==> src/rtl/id_ex_stage.sv <==
// ID/EX pipeline register: decode controls and data into EX, with optional load-use bubble insertion (ID_EX_HAZARD_EN).
// Latency: 1 cycle. Backpressure: stallIn holds everything, flushIn or a load-use hazard inserts a bubble, hazardStall freezes upstream.
// Bubble counter saturates at all-ones.
module id_ex_stage #(
    parameter int DATA_WIDTH     = 32,
    parameter int REG_ADDR_WIDTH = 5,
    parameter int ALU_OP_WIDTH   = 2,
    parameter int MEM_CTRL_WIDTH = 3,
    parameter int WB_CTRL_WIDTH  = 2,
    parameter int MEM_READ_BIT   = 1,
    parameter int CNT_WIDTH      = 16
) (
    input  logic                      clock,
    input  logic                      resetN,
    input  logic                      stallIn,
    input  logic                      flushIn,
    input  logic                      validInput,
    input  logic                      regDestInput,
    input  logic                      aluSrcInput,
    input  logic [ALU_OP_WIDTH-1:0]   aluOpInput,
    input  logic [MEM_CTRL_WIDTH-1:0] memControlInput,
    input  logic [WB_CTRL_WIDTH-1:0]  wbControlInput,
    input  logic [DATA_WIDTH-1:0]     readData1Input,
    input  logic [DATA_WIDTH-1:0]     readData2Input,
    input  logic [DATA_WIDTH-1:0]     signExtendWireInput,
    input  logic [DATA_WIDTH-1:0]     ifIdInput,
    input  logic [REG_ADDR_WIDTH-1:0] rsInput,
    input  logic [REG_ADDR_WIDTH-1:0] rtInput,
    input  logic [REG_ADDR_WIDTH-1:0] rdInput,
    output logic                      valid,
    output logic                      regDest,
    output logic                      aluSrc,
    output logic [ALU_OP_WIDTH-1:0]   aluOp,
    output logic [MEM_CTRL_WIDTH-1:0] memControlIdEx,
    output logic [WB_CTRL_WIDTH-1:0]  wbControlIdEx,
    output logic [DATA_WIDTH-1:0]     readData1,
    output logic [DATA_WIDTH-1:0]     readData2,
    output logic [DATA_WIDTH-1:0]     signExtendWire,
    output logic [DATA_WIDTH-1:0]     ifId,
    output logic [REG_ADDR_WIDTH-1:0] rs,
    output logic [REG_ADDR_WIDTH-1:0] rt,
    output logic [REG_ADDR_WIDTH-1:0] rd,
    output logic                      hazardStall,
    output logic [CNT_WIDTH-1:0]      bubbleCount
);

`ifdef ID_EX_HAZARD_EN
    localparam bit HAZARD_EN = 1'b1;
`else
    localparam bit HAZARD_EN = 1'b0;
`endif

    logic load_use;
    logic bubble;

    // A valid load in EX whose destination feeds the instruction now in decode.
    assign load_use = valid && memControlIdEx[MEM_READ_BIT] && (rt != '0) && validInput
                      && ((rt == rsInput) || (rt == rtInput));

    assign hazardStall = HAZARD_EN && load_use && !stallIn && !flushIn;
    assign bubble      = flushIn || hazardStall;

    always_ff @(posedge clock or negedge resetN) begin
        if (!resetN) begin
            valid          <= 1'b0;
            regDest        <= 1'b0;
            aluSrc         <= 1'b0;
            aluOp          <= '0;
            memControlIdEx <= '0;
            wbControlIdEx  <= '0;
            readData1      <= '0;
            readData2      <= '0;
            signExtendWire <= '0;
            ifId           <= '0;
            rs             <= '0;
            rt             <= '0;
            rd             <= '0;
            bubbleCount    <= '0;
        end else if (bubble) begin
            // Data fields are left as-is: a bubble is fully described by valid and zeroed controls.
            valid          <= 1'b0;
            regDest        <= 1'b0;
            aluSrc         <= 1'b0;
            aluOp          <= '0;
            memControlIdEx <= '0;
            wbControlIdEx  <= '0;
            rs             <= '0;
            rt             <= '0;
            rd             <= '0;
            if (bubbleCount != '1) begin
                bubbleCount <= bubbleCount + CNT_WIDTH'(1);
            end
        end else if (!stallIn) begin
            valid          <= validInput;
            regDest        <= regDestInput;
            aluSrc         <= aluSrcInput;
            aluOp          <= aluOpInput;
            memControlIdEx <= memControlInput;
            wbControlIdEx  <= wbControlInput;
            readData1      <= readData1Input;
            readData2      <= readData2Input;
            signExtendWire <= signExtendWireInput;
            ifId           <= ifIdInput;
            rs             <= rsInput;
            rt             <= rtInput;
            rd             <= rdInput;
        end
    end

endmodule

==> config.mk <==
export PLATFORM = asap7
export DESIGN_NAME = id_ex_stage
export DESIGN_NICKNAME = d
export VERILOG_FILES = /design/src/rtl/id_ex_stage.sv
export SDC_FILE = /design/constraint.sdc
export NUM_CORES = 1
export LEC_CHECK = 0
export BUFFER_PORTS_ARGS = -buffer_cell BUFx4_ASAP7_75t_R
export CORE_UTILIZATION = 40
export CORNER = BC
export CTS_CLUSTER_DIAMETER = 20
export DETAILED_ROUTE_END_ITERATION = 10
export HOLD_SLACK_MARGIN = 2.0
export PLACE_DENSITY = 0.76
export SYNTH_ARGS = -nofsm -noshare
export SYNTH_HDL_FRONTEND = slang
export SYNTH_SLANG_ARGS = --single-unit
==> constraint.sdc <==
# times in ps, capacitances in fF
create_clock -name clock -period 340 [get_ports clock]
set_clock_uncertainty 15 [all_clocks]
set_input_delay 51 -clock clock [delete_from_list [all_inputs] [get_ports clock]]
set_output_delay 51 -clock clock [all_outputs]
set_load 2 [all_outputs]
==> results.sh <==
export IMPL_status="complete, no violations"
export IMPL_cts_clk_slew_worst_paths_ps=15
export IMPL_cts_sinks=169
export IMPL_overflow=0
export IMPL_grt_util_all_layers_pct=10.1
export IMPL_detail_route_wl_per_cell_um=1.83
export IMPL_power_density_nw_per_um2=12400
export IMPL_setup_ws_ps=117
export IMPL_clock_latency_ps=63
export IMPL_synth_warnings=1
export IMPL_synth_ff_type="DFFASRHQNx1"
export IMPL_end_kind="output port"
export IMPL_critPathArrivalTime_ps=157
export IMPL_fin_nets=1672
export IMPL_regToRegSetupSlack_ps=134
export IMPL_start_kind="flip-flop"
export IMPL_yosysMostFrequentCell="INVx1"
export IMPL_critPathKind="reg -> out"
export IMPL_cts_max_level=4
export IMPL_drt_m2_wl_um=948
export IMPL_grt_pass1_wl_mm=4.51
export IMPL_min_path_type="in -> reg"
export IMPL_grt_pass1_vias=9014
export IMPL_vias=9486
export IMPL_drv_slew=0
export IMPL_drt_initial_drc_count=231
export IMPL_cts_tree="built"
export IMPL_num_antenna_cells=0
export IMPL_pre_cts_slack_ps=103
export IMPL_dr_wl_m4_um=440
export IMPL_ys_seq_area_share_pct=58.9
export IMPL_design_area_um2=177
export IMPL_cts_resized=0
export IMPL_dp_hpwl_mm=2.03
export IMPL_rr_startpoint="bubbleCount[11]"
export IMPL_r2r_cells=4
export IMPL_drt_wl_total_mm=3.01
export IMPL_dieArea_um2=342
export IMPL_p_leak_uw=0.0866
export IMPL_synth_compound_area_share_pct=13.1
export IMPL_syn_cell_area_um2=109
export IMPL_postCtsSetupBuffers=0
export IMPL_drive_gt1_share_pct=46.2
export IMPL_area_delta_synth_final_pct=62.9
export IMPL_rsz0062_at_grt="no"
export IMPL_core_um2=266
export IMPL_avgViaCountPerCell=5.76
export IMPL_ios=327
export IMPL_crit_fanout=6
export IMPL_antenna_left=0
export IMPL_cts_root_buf="BUFx4"
export IMPL_synthTopCellsByArea="DFFASRHQNx1, AO21x1, NOR2x1"
export IMPL_layout_worst_path_cycle_share_pct=65.7
export IMPL_hold_path_cell_count=3
export IMPL_start_util_pct=40.9
export IMPL_tightest_slew_ps=125
export IMPL_cap_viol_max_count=0
export IMPL_setup_viol=0
export IMPL_wl_m3_mm=1.46
export IMPL_fmax_mhz=4480
export IMPL_netlist_top_cells_count="INVx1, DFFASRHQNx1, AO21x1"
export IMPL_synth_adder_area_share_pct=0
export IMPL_cp_startpoint="bubbleCount[7]"
export IMPL_cp_endpoint="bubbleCount[7]"
export IMPL_synth_comb_area_leader="simple AND/OR/NAND/NOR gates"
export IMPL_syn_area_per_cell_um2=0.144
export IMPL_synth_xor_area_share_pct=1.42
export IMPL_die_h_um=18.5
export IMPL_synth_largest_area_cell="DFFASRHQNx1"
export IMPL_rows=60
export IMPL_ys_ff_latch=169
export IMPL_die_w_um=18.5
export IMPL_r2r_end="bubbleCount[2]"
export IMPL_dr_pass1_iters=4
export IMPL_place_congestion=0.546
export IMPL_yosys_area_share_simple_pct=17.1
export IMPL_grt_max_degree=51
export IMPL_syn_instance_count=757
export IMPL_fin_setup_tns_ps=0
export IMPL_place_area_um2=152
export IMPL_post_route_min_period_ps=223
export IMPL_hold_viol_final=0
export IMPL_route_detailed_drc=0
export IMPL_vdd_drop_max_mv=5.91
export IMPL_relSlewSlack_pct=61.0
export IMPL_p_total_uw=2190
export IMPL_yosysUniqueCellTypes=26
export IMPL_synthArstFlopShare_pct=100
export IMPL_synth_top_area_share_pct=58.9
export IMPL_required_ps=274
export IMPL_cts_buffers=17
export IMPL_portBuffers=325
export IMPL_clockBufferDepth=2
what timing repair did:
action,in CTS,in global routing
endpoints found under the hold margin,198,40
hold buffers,229,40
endpoints found under the setup margin,0,0
cell usage in the layout (no fill, tap or decap), drive strengths merged:
cell type,netlist,routed
INV,171,179
AND3,2,2
DFFASRHQN,169,169
OA211,1,1
NAND3,1,1
CKINVDC,0,4
TIEHI,1,169
XNOR2,9,9
AOI21,3,3
OR4,9,9
OA21,2,2
NAND2,2,2
OR2,3,3
OR5,2,2
OR3,5,5
TIELO,1,1
AND2,52,52
AO21,154,154
OAI21,1,1
NOR2,132,132
BUF,37,628
how the worst min path moves through the flow:
| stage | startpoint | to | slack, ps |
|---|---|---|---|
| global route | signExtendWireInput[30] | signExtendWire[30] | 2 |
| detailed placement | bubbleCount[15] | bubbleCount[15] | 25 |
| CTS | readData2Input[30] | readData2[30] | 2 |
| floorplan | resetN | aluOp[0] | 19 |
| global placement | bubbleCount[15] | bubbleCount[15] | 26 |
| finish | signExtendWireInput[23] | signExtendWire[23] | 4 |
area by class of cell:
type / count / area, µm²
flip-flops and latches: 169 / 64.1
tie cells: 170 / 7.44
inverters: 171 / 7.48
clock buffers: 20 / 3.79
clock inverters: 12 / 2.13
well taps: 120 / 3.50
multi-input cells: 378 / 34.4
fillers: 1177 / 88.8
repair buffers: 608 / 54.3
per-layer routing:
layer  track usage, %  vias to the layer above  part of all wire, %
M7                  0                        -                    0
M6                  0                        0                    0
M5               3.23                        0                  5.1
M4               5.10                      168                   15
M3               19.8                      769                   49
M2               21.8                     4948                   32
M1                  -                     3601                    -
per-stage QoR:
stage	util (%)	hold slack (ps)	std cells
final	66.6	3.81	1648
after global routing	66.6	2.07	1648
after CTS	65.5	2.00	1608
after detailed placement	57.0	25.3	1347
after global placement	57.0	26.4	1347
after floorplan	-	19.1	925
power breakdown:
part | total (µW) | internal (µW) | switching [µW]
logic | 712 | 412 | 300
registers | 816 | 726 | 90.0
clock network | 661 | 336 | 324
total | 2190 | 1470 | 714
sequential cells by signal (all words and copies together) (netlist names), 3 cells and up:
signal / count
memControlIdEx: 3
bubbleCount: 16
ifId: 32
rt: 5
readData1: 32
rd: 5
readData2: 32
signExtendWire: 32
rs: 5
kinds of logic after synthesis:
logic type,after synthesis
other,2
and+or+nand+nor,208
DFF,169
buffers and inverters,208
AOI/OAI and AO/OA,161
xor gates and xnor gates,9
worst max-delay path, stage by stage (launching register included):
cell and delay, ps:
DFFASRHQNx1 55, INVx1 16, BUFx4 22
Note: power is estimated with default switching activity, not from simulation.
